**config.mk**
```make
export PLATFORM = asap7
export DESIGN_NAME = board_select_reg_flat
export DESIGN_NICKNAME = d
export VERILOG_FILES = /design/src/rtl/game_pkg.sv /design/src/rtl/board_select_reg_if.sv /design/src/rtl/board_select_reg_neq.sv /design/src/rtl/board_select_reg.sv /design/src/flat_wrapper.sv
export SDC_FILE = /design/constraint.sdc
export NUM_CORES = 1
export LEC_CHECK = 0
export ABC_AREA = 1
export BUFFER_PORTS_ARGS = -buffer_cell BUFx2_ASAP7_75t_R
export CORE_MARGIN = 1
export CORE_UTILIZATION = 30
export CORNER = WC
export DETAILED_ROUTE_END_ITERATION = 10
export GPL_TIMING_DRIVEN = 0
export PLACE_DENSITY = 0.64
export SYNTH_ARGS = -nofsm -noshare
export SYNTH_HDL_FRONTEND = slang
export SYNTH_SLANG_ARGS = --single-unit
```
**constraint.sdc**
```tcl
# times in ps, capacitances in fF
create_clock -name clk -period 485 [get_ports clk]
set_clock_uncertainty 5 [all_clocks]
set_input_delay 97 -clock clk [delete_from_list [all_inputs] [get_ports clk]]
set_output_delay 97 -clock clk [all_outputs]
set_load 5 [all_outputs]
```
**src/rtl/game_pkg.sv**
```systemverilog
// Shared game-logic constants, board-select FSM states and source indices.
package game_pkg;

    localparam int BOARD_ROWS = 4;
    localparam int BOARD_COLS = 4;
    localparam int CELL_W     = 12;

    localparam int SRC_LEFT  = 0;
    localparam int SRC_RIGHT = 1;
    localparam int SRC_UP    = 2;
    localparam int SRC_DOWN  = 3;

    typedef enum logic [1:0] {
        IDLE,
        CMP,
        WRITE
    } bsel_state_t;

endpackage

```
**src/rtl/board_select_reg_if.sv**
```systemverilog
// Request/response bundle of the board selector.
// BOARD_UNDO_EN adds the undo request and undo_avail status.
interface board_select_reg_if #(
    parameter int NUM_SRC = 4,
    parameter int ROWS    = game_pkg::BOARD_ROWS,
    parameter int COLS    = game_pkg::BOARD_COLS,
    parameter int CELL_W  = game_pkg::CELL_W
);
    localparam int SEL_W = $clog2(NUM_SRC);

    logic [CELL_W-1:0] boards [NUM_SRC][ROWS][COLS];
    logic [SEL_W-1:0]  sel;
    logic              req;
    logic              clear;
    logic              ready;
    logic              done;
    logic              changed;
    logic              err;
    logic [CELL_W-1:0] board [ROWS][COLS];
`ifdef BOARD_UNDO_EN
    logic              undo;
    logic              undo_avail;
`endif

    modport master (
        output boards, sel, req, clear,
`ifdef BOARD_UNDO_EN
        output undo,
        input  undo_avail,
`endif
        input  ready, done, changed, err, board
    );

    modport slave (
        input  boards, sel, req, clear,
`ifdef BOARD_UNDO_EN
        input  undo,
        output undo_avail,
`endif
        output ready, done, changed, err, board
    );

endinterface

```
**src/rtl/board_select_reg_neq.sv**
```systemverilog
// Combinational board compare: neq is set when any cell of a and b differs.
module board_neq #(
    parameter int ROWS   = 4,
    parameter int COLS   = 4,
    parameter int CELL_W = 12
) (
    input  logic [CELL_W-1:0] a [ROWS][COLS],
    input  logic [CELL_W-1:0] b [ROWS][COLS],
    output logic              neq
);

    always_comb begin
        neq = 1'b0;
        for (int r = 0; r < ROWS; r++) begin
            for (int c = 0; c < COLS; c++) begin
                neq = neq | (a[r][c] != b[r][c]);
            end
        end
    end

endmodule

```
**src/rtl/board_select_reg.sv**
```systemverilog
// Clocked N-source board selector holding the current game board.
// Optional undo support under BOARD_UNDO_EN.
module board_select_reg #(
    parameter int NUM_SRC = 4,
    parameter int ROWS    = game_pkg::BOARD_ROWS,
    parameter int COLS    = game_pkg::BOARD_COLS,
    parameter int CELL_W  = game_pkg::CELL_W
) (
    input logic               clk,
    input logic               rst_n,
    board_select_reg_if.slave bus
);
    import game_pkg::*;

    bsel_state_t       state;
    logic              ready;
    logic              done;
    logic              changed;
    logic              err;
    logic              diff;
    logic              stage_diff;
    logic              board_nz;
    logic [CELL_W-1:0] board_q [ROWS][COLS];
    logic [CELL_W-1:0] stage   [ROWS][COLS];
    logic [CELL_W-1:0] zero_b  [ROWS][COLS];

    assign zero_b      = '{default: '0};
    assign bus.ready   = ready;
    assign bus.done    = done;
    assign bus.changed = changed;
    assign bus.err     = err;
    assign bus.board   = board_q;

    board_neq #(.ROWS(ROWS), .COLS(COLS), .CELL_W(CELL_W)) u_cmp (
        .a(stage), .b(board_q), .neq(stage_diff)
    );

    board_neq #(.ROWS(ROWS), .COLS(COLS), .CELL_W(CELL_W)) u_nz (
        .a(board_q), .b(zero_b), .neq(board_nz)
    );

`ifdef BOARD_UNDO_EN
    logic              undo_avail;
    logic              undo_diff;
    logic [CELL_W-1:0] prev [ROWS][COLS];

    assign bus.undo_avail = undo_avail;

    board_neq #(.ROWS(ROWS), .COLS(COLS), .CELL_W(CELL_W)) u_undo (
        .a(prev), .b(board_q), .neq(undo_diff)
    );
`endif

    always_ff @(posedge clk or negedge rst_n) begin
        if (!rst_n) begin
            state   <= IDLE;
            ready   <= 1'b1;
            done    <= 1'b0;
            changed <= 1'b0;
            err     <= 1'b0;
            diff    <= 1'b0;
            board_q <= '{default: '0};
            stage   <= '{default: '0};
`ifdef BOARD_UNDO_EN
            prev       <= '{default: '0};
            undo_avail <= 1'b0;
`endif
        end else begin
            done <= 1'b0;
            err  <= 1'b0;
            unique case (state)
                IDLE: begin
                    // ready low here only for the cycle after clear/undo
                    if (!ready) begin
                        ready <= 1'b1;
                    end else if (bus.clear) begin
                        board_q <= zero_b;
                        done    <= 1'b1;
                        changed <= board_nz;
                        ready   <= 1'b0;
`ifdef BOARD_UNDO_EN
                        undo_avail <= 1'b0;
                    end else if (bus.undo) begin
                        if (undo_avail) begin
                            board_q    <= prev;
                            undo_avail <= 1'b0;
                            done       <= 1'b1;
                            changed    <= undo_diff;
                            ready      <= 1'b0;
                        end else begin
                            err <= 1'b1;
                        end
`endif
                    end else if (bus.req) begin
                        if (int'(bus.sel) < NUM_SRC) begin
                            stage <= bus.boards[bus.sel];
                            ready <= 1'b0;
                            state <= CMP;
                        end else begin
                            err <= 1'b1;
                        end
                    end
                end
                CMP: begin
                    diff    <= stage_diff;
                    done    <= 1'b1;
                    changed <= stage_diff;
                    state   <= WRITE;
                end
                WRITE: begin
                    if (diff) begin
                        board_q <= stage;
`ifdef BOARD_UNDO_EN
                        prev       <= board_q;
                        undo_avail <= 1'b1;
`endif
                    end
                    ready <= 1'b1;
                    state <= IDLE;
                end
                default: begin
                    ready <= 1'b1;
                    state <= IDLE;
                end
            endcase
        end
    end

endmodule

```
**src/flat_wrapper.sv**
```systemverilog
// flat-port wrapper written by rule: the top's interface ports become plain ports
module board_select_reg_flat import game_pkg::*;
#(
    parameter int NUM_SRC = 4,
    parameter int ROWS    = game_pkg::BOARD_ROWS,
    parameter int COLS    = game_pkg::BOARD_COLS,
    parameter int CELL_W  = game_pkg::CELL_W
)
  (clk, rst_n, bus_boards, bus_sel, bus_req, bus_clear, bus_ready, bus_done, bus_changed, bus_err, bus_board);
  board_select_reg_if #(.NUM_SRC(NUM_SRC), .ROWS(ROWS), .COLS(COLS), .CELL_W(CELL_W)) bus_i ();
  input logic clk;
  input logic rst_n;
  input wire logic [$bits(bus_i.boards)-1:0] bus_boards;
  input wire logic [$bits(bus_i.sel)-1:0] bus_sel;
  input wire logic [$bits(bus_i.req)-1:0] bus_req;
  input wire logic [$bits(bus_i.clear)-1:0] bus_clear;
  output wire logic [$bits(bus_i.ready)-1:0] bus_ready;
  output wire logic [$bits(bus_i.done)-1:0] bus_done;
  output wire logic [$bits(bus_i.changed)-1:0] bus_changed;
  output wire logic [$bits(bus_i.err)-1:0] bus_err;
  output wire logic [$bits(bus_i.board)-1:0] bus_board;
  assign bus_i.boards = {>>{bus_boards}};
  assign bus_i.sel = bus_sel;
  assign bus_i.req = bus_req;
  assign bus_i.clear = bus_clear;
  assign bus_ready = bus_i.ready;
  assign bus_done = bus_i.done;
  assign bus_changed = bus_i.changed;
  assign bus_err = bus_i.err;
  assign bus_board = {>>{bus_i.board}};
  board_select_reg #(.NUM_SRC(NUM_SRC), .ROWS(ROWS), .COLS(COLS), .CELL_W(CELL_W)) u_core (.clk(clk), .rst_n(rst_n), .bus(bus_i));
endmodule
```
# Word-level counts from Yosys, hierarchy flattened
# Cells that the tools add are included.
# word_totals
output_inout_bits,196
input_bits,774
reg_bits,390
# classes
n_lt_le_gt_ge,1
n_mux,21
bitwise,32
eq_ne,23
reduce_logical,23
# ops
operator,n
$mux W192,5
$bmux W192 S2,1
$pmux W192 S2,1
$ne A12 B12 Y1,16
$reduce_bool A12 Y1,16
$or A1 B1 Y1,30
$reduce_and A4 Y1,2
$mux W1,7
$mux W2,3
$ne A2 B2 Y1 const B,3
$pmux W1 S2,3
$reduce_and A3 Y1,2
$ne A2 B1 Y1 const B,2
$pmux W2 S2,1
$reduce_bool A2 Y1,2
$ge A3 B3 Y1 const B,1
$not A2 Y3,1
$eq A2 B1 Y1 const B,1
$eq A2 B2 Y1 const B,1
$logic_not A2 Y1,1
$not A1 Y1,1

# Longest topological paths before layout
# Gate-level depths: netlist (run 1).
# logic_depth
depth_word,19
ltp_mapped,10
depth_no_buf,10

# Cells and area by module
# From an unflattened synthesis (run 1), not the netlist that was laid out.
# unflattened
hier_cells,3960
hier_area_um2,506.845
# by_module_without_submodules
module,area_per_inst_um2,seq_area_each_um2,cells_each,n_inst
board_select_reg,406.009,147.841,3196,1
board_neq,50.418,0.000,382,2

# Least setup slack after synthesis (run 1)
# OpenSTA, ideal clock, no wires.
# synth_timing
path_type,reg-to-reg
from,"register u_core.ready, in the netlist u_core.bus.ready"
to,"register u_core.board_q, in the netlist u_core.bus.board[126]"
arrival_ps,380.1
synth_period_minus_slack_ps,419.5
setup_time_ps,34.4
stages_incl_launch_ff,11
setup_slack_ps,65.5
cell_sequence,DFFASRHQNx1 > INVx3 > AND2x4 > AND2x4 > INVx2 > OA21x2 > INVx3 > BUFx12f > BUFx12f > AND3x1 > AO21x2
# synth_between
elab_chain_cells,2
# synth_rtl
element,line_no,rtl
"start, declared",board_select_reg.sv:16,logic ready;
"start signal, assigned",board_select_reg.sv:57,ready <= 1'b1;
"start signal, assigned",board_select_reg.sv:75,ready <= 1'b1;
"start signal, assigned",board_select_reg.sv:80,ready <= 1'b0;
$ne A2 B1 Y1 (no line),n/a,
$reduce_and A4 Y1 (no line),n/a,
"end signal, assigned",board_select_reg.sv:77,board_q <= zero_b;
"end signal, assigned",board_select_reg.sv:112,board_q <= stage;
"end, declared",board_select_reg.sv:23,logic [CELL_W-1:0] board_q [ROWS][COLS];
# Every way passes these cells.
# A chain may end at the register's enable or synchronous reset.

# Final worst setup path (run 1)
# layout_timing
from,"register u_core.ready, in the netlist u_core.bus.ready"
to,"register u_core.board_q, in the netlist u_core.bus.board[47]"
# The elaborated chain is that of the path after synthesis.

==> results.yml, run 1 <==
critical_path:
  cp_cell_sequence: "INVx3, AND2x4, AND2x4, INVx2, OA21x2, INVx3, BUFx12f, BUFx12f, AND3x1, AO21x2"
  critical_path_required_ps: 583
  worstPathMaxFanout: 10
  startpoint: "u_core.bus.ready$_DFFE_PN1N_"
  reg2reg_from: "u_core.bus.ready$_DFFE_PN1N_"
  rrSetupSlack_ps: 10
  critPathSlowestCell: "DFFASRHQNx1"
  start_kind: "register"
  slowest_delay_ps: 99
  crit_type: "reg2reg"
  cp.arrival_ps: 573
  end_kind: "register"
route:
  drt-vias-per-instance: 7.72
  wl_m4_um: 2750
  top_layer: "M6"
  num_vias: 36900
  wl_m2_um: 6120
  antenna_left: 0
  drc_errors: 0
  wl_per_cell_um: 3.71
  m3_length_um: 8030
  drt_wl_total_um: 17800
  drt-initial-drc-count: 763
  dr.pass1.iters: 4
placement:
  port_buffers: 967
  finalWeightedCongestion: 0.641
  dp.final_hpwl_um: 14700
  dp.cells: 4736
finish:
  seq_area_um2: 148
  multi_input_area_um2: 210
  diodes: 0
  drive_gt1_share_pct: 58.9
  layout_commonest_cell: "BUFx2"
  synthToLayoutAreaGrowth_pct: 28.1
  nets: 5208
  final_cells: 4788
  fillers: 6853
  final_cell_mix: "1191 x BUFx2, 961 x OA21x2, 392 x INVx1"
synthesis:
  syn_inst: 3038
  ys_types: 26
  yosys_warnings: 1
  seq_area_frac_synth_pct: 37.2
  syn_area_per_cell_um2: 0.131
  ys_ff_latch: 390
  syn_area_um2: 397
clock_tree:
  clock_path_buffers: 3
  cts_tree: "built"
  cts_sinks: 390
  path_clk_slew_ps: 25
  cts_buffers: 25
  cts-root-buf: "BUFx8"
  h-tree-depth: 1
  clock_latency_ps: 143
power:
  p_per_area_nw_per_um2: 8610
  vdd_drop_max_uv: 3000
  switching_share_pct: 40.0
  power_w: 0.00439
  p_seq_share_pct: 30.2
  power_frac_comb_pct: 55.8
  leakage_nw: 5780
  p_int_w: 0.00263
  p_sw_w: 0.00175
  pwr-share-clk_pct: 14.0
grt:
  grt.overflow.total: 0
  grt_pass1_vias: 32400
  track_usage_pct: 13.8
  grt_pass1_wl_um: 23600
  grt_max_degree: 68
floorplanning:
  core_area_um2: 1310
  die_area_um2: 1470
  boundaryPins: 970
  start_util_pct: 30.2
  rows: 134
  die_w_um: 38.4
  die_h_um: 38.4
sta:
  relSlewSlack_pct: 44.2
  finalSetupViolCount: 0
  fin_crit_ps: 475
  worstMarginPinSlew_ps: 178
  rsz0062_at_grt: "yes"
  fmax_mhz: 2100
  finalCritPeriodShare_pct: 98.0
  maxSlewViolCount: 0
  hold_viol: 0
outcome:
  status: "completed"
min_path:
  hold_path.class: "in2async"
run:
  cap_violations: 0
[routing by layer]
metal  GRT usage (%)  vias to the layer above
M7                 0                        -
M3              26.8                     3271
M5              3.77                       14
M1                 -                    12700
M6            0.0749                        0
M2              30.0                    20300
M4              7.33                      621
[final timing paths]
check,to,cells past startpoint
max in group asynchronous,u_core.bus.ready$_DFFE_PN1N_,5
min in group clk,u_core.stage[24]$_DFFE_PN0P_,4
hold / removal,u_core.stage[133]$_DFFE_PN0P_,4
setup / recovery,u_core.bus.board[47]$_DFFE_PN0P_,10
setup reg to reg,u_core.bus.board[47]$_DFFE_PN0P_,10
hold reg to reg,u_core.diff$_DFFE_PN0P_,1
[logic make-up (layout without fill, tap and decap cells)]
logic type	Yosys count	in the layout	synth area share, %
XOR/XNOR	192	192	7.75
other	2	391	0.0220
AO/OA/AOI/OAI	1158	1158	29.7
AND/OR/NAND/NOR	645	645	15.3
buffers and inverters	651	1676	10.0
flip-flops	390	390	37.2
[final cells by class]
type	instances	share of cell area [%]
Inverter	396	3.42
Buffer	255	4.46
Clock buffer	34	1.79
Clock inverter	11	0.303
Sequential cell	390	29.0
Tie cell	391	3.36
Timing Repair Buffer	980	14.5
Multi-Input combinational cell	1995	41.2
Tap cell	336	1.92
[cell usage after synthesis (all sizes together)]
cell	instances	share of area [%]
AND2	5	0.14
AND3	192	4.2
AND4	46	1.2
AO21	192	4.9
AO32	1	0.029
AOI21	1	0.029
BUF	255	5.6
DFFASRHQN	390	37
INV	396	4.4
NAND2	104	2.3
NAND3	3	0.12
NOR2	82	1.8
NOR3	6	0.24
OA21	961	25
OAI21	3	0.088
OR3	1	0.022
OR4	206	5.3
TIEHI	1	0.011
TIELO	1	0.011
XNOR2	132	5.3
XOR2	60	2.4
[power groups by stage]
stage          combinational, W  clock, W  sequential [W]
2_1_floorplan           0.00187         0         0.00130
3_3_place_gp            0.00242         0         0.00134
3_5_place_dp            0.00244         0         0.00134
4_1_cts                 0.00245  0.000617         0.00132
5_1_grt                 0.00255  0.000641         0.00134
6_report                0.00245  0.000613         0.00132
[metrics by stage]
stage               worst slack, ps  instance area (um2)  setup TNS [ps]  hold slack, ps  util [%]
floorplan                      65.5                  414               0            49.2         -
global placement              -1325                  495         -370691            85.8      37.6
detailed placement            -78.9                  497           -9221            86.3      37.8
CTS                           0.507                  509               0            19.2      38.7
global route                  -4.61                  509           -16.7            20.7      38.7
finish                         9.77                  509               0            27.9      38.7
[repair_timing]
item	CTS	global route
gates cloned	0	0
setup buffers	1	3
hold buffers	3	0
setup endpoints to repair	352	261
endpoints found under the hold margin	37	0
pin swaps	1	0
[registers in the layout (all words and copies together), names as in the netlist]
| register | flops |
|---|---|
| u_core.state | 2 |
| u_core.stage | 192 |
| u_core.bus.changed | 1 |
| u_core.bus.board | 192 |
| u_core.bus.done | 1 |
| u_core.bus.ready | 1 |
| u_core.diff | 1 |
[critical path, delay by kind of cell (launching register included)]
family	cells	cell delay, ps
compound gates	2	58
flops	1	99
simple gates	3	104
buf+inv	5	146
Power figures use the tool's default switching activity.
==> inputs of run 2 (changes only) <==
--- a/config.mk
+++ b/config.mk
@@ -10,6 +10,7 @@
 export CORE_MARGIN = 1
 export CORE_UTILIZATION = 30
 export CORNER = WC
+export CTS_BUF_LIST = BUFx4_ASAP7_75t_R BUFx8_ASAP7_75t_R
 export DETAILED_ROUTE_END_ITERATION = 10
 export GPL_TIMING_DRIVEN = 0
 export PLACE_DENSITY = 0.64
==> run 2 against run 1 <==
Net effect:
- non-clock buffer count decreased by 1
- worst setup slack improved by 4.5 ps
- final area increased by 0.50%
- critical path type unchanged
- sequential share of layout area decreased by 0.14 points
- combinational power about the same
- clock power increased by 11%
- die area unchanged
- register-to-register slack improved by 4 ps
- maximum frequency increased by 0.96%
==> results.yml, run 2 (synthesized netlist as in run 1, its figures left out) <==
route:
  drt_wl_total_um: 17800
  dr.pass1.iters: 4
  num_vias: 37100
  drc_errors: 0
  drt-initial-drc-count: 709
  wl_per_cell_um: 3.69
  antenna_left: 0
  drt-vias-per-instance: 7.68
floorplanning:
  rows: 134
  boundaryPins: 970
  die_area_um2: 1470
  start_util_pct: 30.2
  core_area_um2: 1310
  die_w_um: 38.4
  die_h_um: 38.4
clock_tree:
  path_clk_slew_ps: 23
  cts_buffers: 53
  cts_sinks: 390
  h-tree-depth: 2
  cts_tree: "built"
  cts-root-buf: "BUFx8"
  clock_latency_ps: 134
  clock_path_buffers: 3
sta:
  rsz0062_at_grt: "yes"
  relSlewSlack_pct: 42.7
  setup_ws_ps: 14.3
  maxSlewViolCount: 0
  worstMarginPinSlew_ps: 183
  fin_crit_ps: 471
  finalSetupViolCount: 0
  whs_ps: 16.6
  finalCritPeriodShare_pct: 97.1
  fmax_mhz: 2120
  hold_viol: 0
power:
  pwr-share-clk_pct: 15.2
  power_frac_comb_pct: 55.0
  leakage_nw: 5810
  switching_share_pct: 39.4
  p_int_w: 0.00269
  p_sw_w: 0.00175
  vdd_drop_max_uv: 2560
  power_w: 0.00445
  p_seq_share_pct: 29.8
  p_per_area_nw_per_um2: 8690
critical_path:
  crit_type: "reg2reg"
  start_kind: "register"
  worstPathMaxFanout: 10
  cp_cell_sequence: "INVx3, AND2x4, AND2x4, INVx2, OA21x2, INVx3, BUFx12f, BUFx12f, AND3x1, AO21x2"
  end_kind: "register"
  slowest_delay_ps: 98
  cp_num_buf_inv: 5
  critPathTopFamily: "buffers and inverters"
  rr_worst_depth: 10
  critical_path_required_ps: 576
  crit_cells: 10
  cp.arrival_ps: 562
  critPathSlowestCell: "DFFASRHQNx1"
grt:
  track_usage_pct: 13.9
  grt.overflow.total: 0
  grt_pass1_wl_um: 23700
  grt_max_degree: 68
  grt_pass1_vias: 32800
min_path:
  hold_path.class: "in2async"
finish:
  nets: 5235
  fillers: 6889
  diodes: 0
  synthToLayoutAreaGrowth_pct: 28.8
  drive_gt1_share_pct: 59.4
  final_cell_mix: "1196 x BUFx2, 961 x OA21x2, 392 x INVx1"
  final_cells: 4835
  layout_commonest_cell: "BUFx2"
outcome:
  status: "completed"
run:
  cap_violations: 0
placement:
  post-place-ws_ps: -78.9
  finalWeightedCongestion: 0.641
  dp.cells: 4736
  port_buffers: 967
  dp.final_hpwl_um: 14700
## run 2: cell types whose count changed in the layout (fill, tap and decap cells not counted)
cell and delta:
BUFx8 +51, BUFx16f -22, BUFx4 +18, INVx2 +8, BUFx3 -6, BUFx2 +5, BUFx10 -2, CKINVDCx5p33 -2
INVx8 -2, BUFx4f -1, INVx4 +1, INVx5 -1
## run 2: power by group through the flow
| stage | clock network, W | logic, W | registers (W) |
|---|---|---|---|
| floorplan | 0 | 0.00187 | 0.00130 |
| global placement | 0 | 0.00242 | 0.00134 |
| detailed placement | 0 | 0.00244 | 0.00134 |
| CTS | 0.000681 | 0.00245 | 0.00132 |
| global route | 0.000710 | 0.00255 | 0.00134 |
| finish | 0.000678 | 0.00245 | 0.00132 |
## run 2: area by class of cell
type | instances | area (um2) | area share (%)
well taps | 336 | 9.80 | 1.91
plain buffers | 255 | 22.6 | 4.41
clock inverters | 15 | 1.06 | 0.208
repair buffers | 979 | 73.7 | 14.4
clock buffers | 78 | 12.3 | 2.41
inverters | 396 | 17.4 | 3.40
multi-input cells | 1995 | 210 | 41.0
flip-flops and latches | 390 | 148 | 28.9
tie cells | 391 | 17.1 | 3.34
## run 2: worst paths after layout
| path | from | end | slack [ps] |
|---|---|---|---|
| min in group clk | bus_boards[481] | u_core.stage[97]$_DFFE_PN0P_ | 56 |
| hold reg to reg | u_core.diff$_DFFE_PN0P_ | u_core.diff$_DFFE_PN0P_ | 84 |
| setup / recovery | u_core.bus.ready$_DFFE_PN1N_ | u_core.bus.board[47]$_DFFE_PN0P_ | 14 |
| max in group asynchronous | rst_n | u_core.bus.ready$_DFFE_PN1N_ | 253 |
| hold / removal | rst_n | u_core.stage[137]$_DFFE_PN0P_ | 17 |
| setup reg to reg | u_core.bus.ready$_DFFE_PN1N_ | u_core.bus.board[47]$_DFFE_PN0P_ | 14 |
## run 2: layer usage
| layer | GRT usage, % | wire (um) |
|---|---|---|
| M5 | 3.83 | 857 |
| M2 | 30.1 | 6140 |
| M7 | 0 | 0 |
| M3 | 26.9 | 8060 |
| M4 | 7.71 | 2760 |
| M6 | 0.0749 | 17 |
## run 2: repair_timing
item,4_1_cts,5_1_grt
endpoints found under the setup margin,350,203
hold buffers,2,0
hold endpoints to repair,37,0
pin swaps,0,1
setup buffers,0,4
## run 2: metrics by stage
stage,utilization [%],instance area (um2),TNS (ps)
global placement,37.6,495,-370691
detailed placement,37.8,497,-9221
global route,38.9,512,-6.20
CTS,38.9,511,0
finish,38.9,512,0
floorplan,-,414,0
## run 2: tightest hold or removal path, cell delays in order
cell,delay [ps]
BUFx2,21
BUFx8,35
BUFx6f,44
==> inputs of run 3 (changes only) <==
--- a/config.mk
+++ b/config.mk
@@ -11,8 +11,8 @@
 export CORE_UTILIZATION = 30
 export CORNER = WC
 export CTS_BUF_LIST = BUFx4_ASAP7_75t_R BUFx8_ASAP7_75t_R
+export CTS_CLUSTER_SIZE = 10
 export DETAILED_ROUTE_END_ITERATION = 10
-export GPL_TIMING_DRIVEN = 0
 export PLACE_DENSITY = 0.64
 export SYNTH_ARGS = -nofsm -noshare
 export SYNTH_HDL_FRONTEND = slang
==> run 3 against run 2 <==
Net effect:
- non-clock buffer count decreased by 124
- critical path depth decreased by 3
- clock-buffer cell count increased by 4
- combinational power decreased by 4%
- sequential power about the same
- power decreased by 1.9%
- register-to-register slack got worse by 11 ps
- sequential share of layout area increased by 0.55 points
- routed wire length decreased by 12%
==> results.yml, run 3 (synthesized netlist as in run 1, its figures left out) <==
finish:
  final_util_pct: 38.2
  synthToLayoutAreaGrowth_pct: 26.3
  fillers: 6793
  diodes: 0
  final_cell_mix: "1007 x BUFx2, 961 x OA21x2, 391 x INVx1"
  seq_area_um2: 148
  nets: 5110
  drive_gt1_share_pct: 58.2
  fin_area_um2: 502
  multi_input_area_um2: 210
  layout_commonest_cell: "BUFx2"
power:
  p_seq_share_pct: 30.3
  p_sw_w: 0.00170
  pwr-share-clk_pct: 15.9
  vdd_drop_max_uv: 2880
  power_frac_comb_pct: 53.8
  p_per_area_nw_per_um2: 8690
  switching_share_pct: 39.0
  leakage_nw: 5640
  p_int_w: 0.00266
critical_path:
  crit_type: "reg2reg"
  start_kind: "register"
  worstPathMaxFanout: 46
  cpMostUsedCell: "BUFx6f"
  reg2reg_from: "u_core.state[1]$_DFFE_PN0P_"
  slowest_delay_ps: 108
  startpoint: "u_core.state[1]$_DFFE_PN0P_"
  end_kind: "register"
  critical_path_required_ps: 582
  cp.arrival_ps: 579
  critPathSlowestCell: "DFFASRHQNx1"
  critPathTopFamily: "buffers and inverters"
  cp_num_buf_inv: 3
  cp_cell_sequence: "AND2x2, AND2x4, INVx2, OA21x2, BUFx6f, BUFx6f, AO21x2"
grt:
  grt_pass1_vias: 32100
  grt.overflow.total: 0
  grt_max_degree: 63
  grt_pass1_wl_um: 21600
  track_usage_pct: 12.2
placement:
  dp.final_hpwl_um: 12500
  placed_area_um2: 488
  finalWeightedCongestion: 0.617
  post-place-ws_ps: 0.246
  port_buffers: 968
min_path:
  hold_path.class: "in2reg"
  hold_path.startpoint: "bus_boards[441]"
clock_tree:
  path_clk_slew_ps: 22
  cts_tree: "built"
  h-tree-depth: 2
  clock_path_buffers: 3
  cts_buffers: 52
  cts_sinks: 390
  clock_latency_ps: 134
  cts-root-buf: "BUFx8"
route:
  drc_errors: 0
  drt-vias-per-instance: 7.53
  antenna_left: 0
  num_vias: 35500
  drt-initial-drc-count: 711
  wl_per_cell_um: 3.32
  dr.pass1.iters: 4
  drt_wl_total_um: 15700
floorplanning:
  start_util_pct: 30.2
  core_area_um2: 1310
  boundaryPins: 970
  die_area_um2: 1470
  die_h_um: 38.4
  rows: 134
  die_w_um: 38.4
run:
  cap_violations: 0
sta:
  fin_crit_ps: 482
  rsz0062_at_grt: "yes"
  whs_ps: 55.4
  worstMarginPinSlew_ps: 223
  relSlewSlack_pct: 30.4
  setup_ws_ps: 3.16
  hold_viol: 0
  maxSlewViolCount: 0
  finalCritPeriodShare_pct: 99.3
  fmax_mhz: 2080
  finalSetupViolCount: 0
outcome:
  status: "completed"
-- run 3: cell count changes in the layout (fill, tap and decap cells not counted), sizes merged --
cell  before   now
INV      411   410
BUF     1312  1192
-- run 3: path summary, 6_finish.rpt --
path                       depth (start not counted)                               end  slack (ps)
setup / recovery                                   7  u_core.bus.board[81]$_DFFE_PN0P_           3
hold / removal                                     4      u_core.stage[57]$_DFFE_PN0P_          55
setup reg to reg                                   7  u_core.bus.board[81]$_DFFE_PN0P_           3
hold reg to reg                                    1           u_core.diff$_DFFE_PN0P_          81
max in group asynchronous                          3  u_core.bus.board[19]$_DFFE_PN0P_         325
min in group asynchronous                          3           u_core.diff$_DFFE_PN0P_          56
-- run 3: stage by stage --
stage / setup TNS, ps / power (W) / std cells
floorplan: 0 / 0.00317 / 3427
global placement: -0.700 / 0.00367 / 4616
detailed placement: 0 / 0.00369 / 4616
CTS: 0 / 0.00438 / 4714
global route: -277 / 0.00452 / 4714
finish: 0 / 0.00436 / 4714
-- run 3: timing repair --
action                                  CTS  global route
hold endpoints to repair                 24             0
gates resized for setup                   0             2
setup buffers                             0             0
hold buffers                              2             0
endpoints found under the setup margin    0            59
-- run 3: metal layers --
metal / routed length (um) / vias up / GRT usage (%)
M1: - / 12600 / -
M2: 5510 / 19400 / 26.7
M3: 7110 / 2908 / 23.7
M4: 2270 / 598 / 6.31
M5: 781 / 2 / 3.62
M6: 1 / 0 / 0
M7: 0 / - / 0
-- run 3: power by group through the flow --
stage | logic, W | clock network, W | registers (W)
3_3_place_gp | 0.00234 | 0 | 0.00133
2_1_floorplan | 0.00187 | 0 | 0.00130
4_1_cts | 0.00236 | 0.000702 | 0.00132
6_report | 0.00235 | 0.000694 | 0.00132
3_5_place_dp | 0.00235 | 0 | 0.00133
5_1_grt | 0.00245 | 0.000730 | 0.00134
-- run 3: layout make-up --
cell class	count	area share, %
Sequential cell	390	29.4
Inverter	396	3.51
Tie cell	391	3.41
Clock buffer	82	2.58
Timing Repair Buffer	1110	17.1
Multi-Input combinational cell	1995	41.8
Clock inverter	14	0.197
Tap cell	336	1.95
-- run 3: worst reg2reg max path, stage delays in order (launching register included) --
cell and delay, ps:
DFFASRHQNx1 108, AND2x2 50, AND2x4 33, INVx2 9, OA21x2 56, BUFx6f 51
BUFx6f 68, AO21x2 73
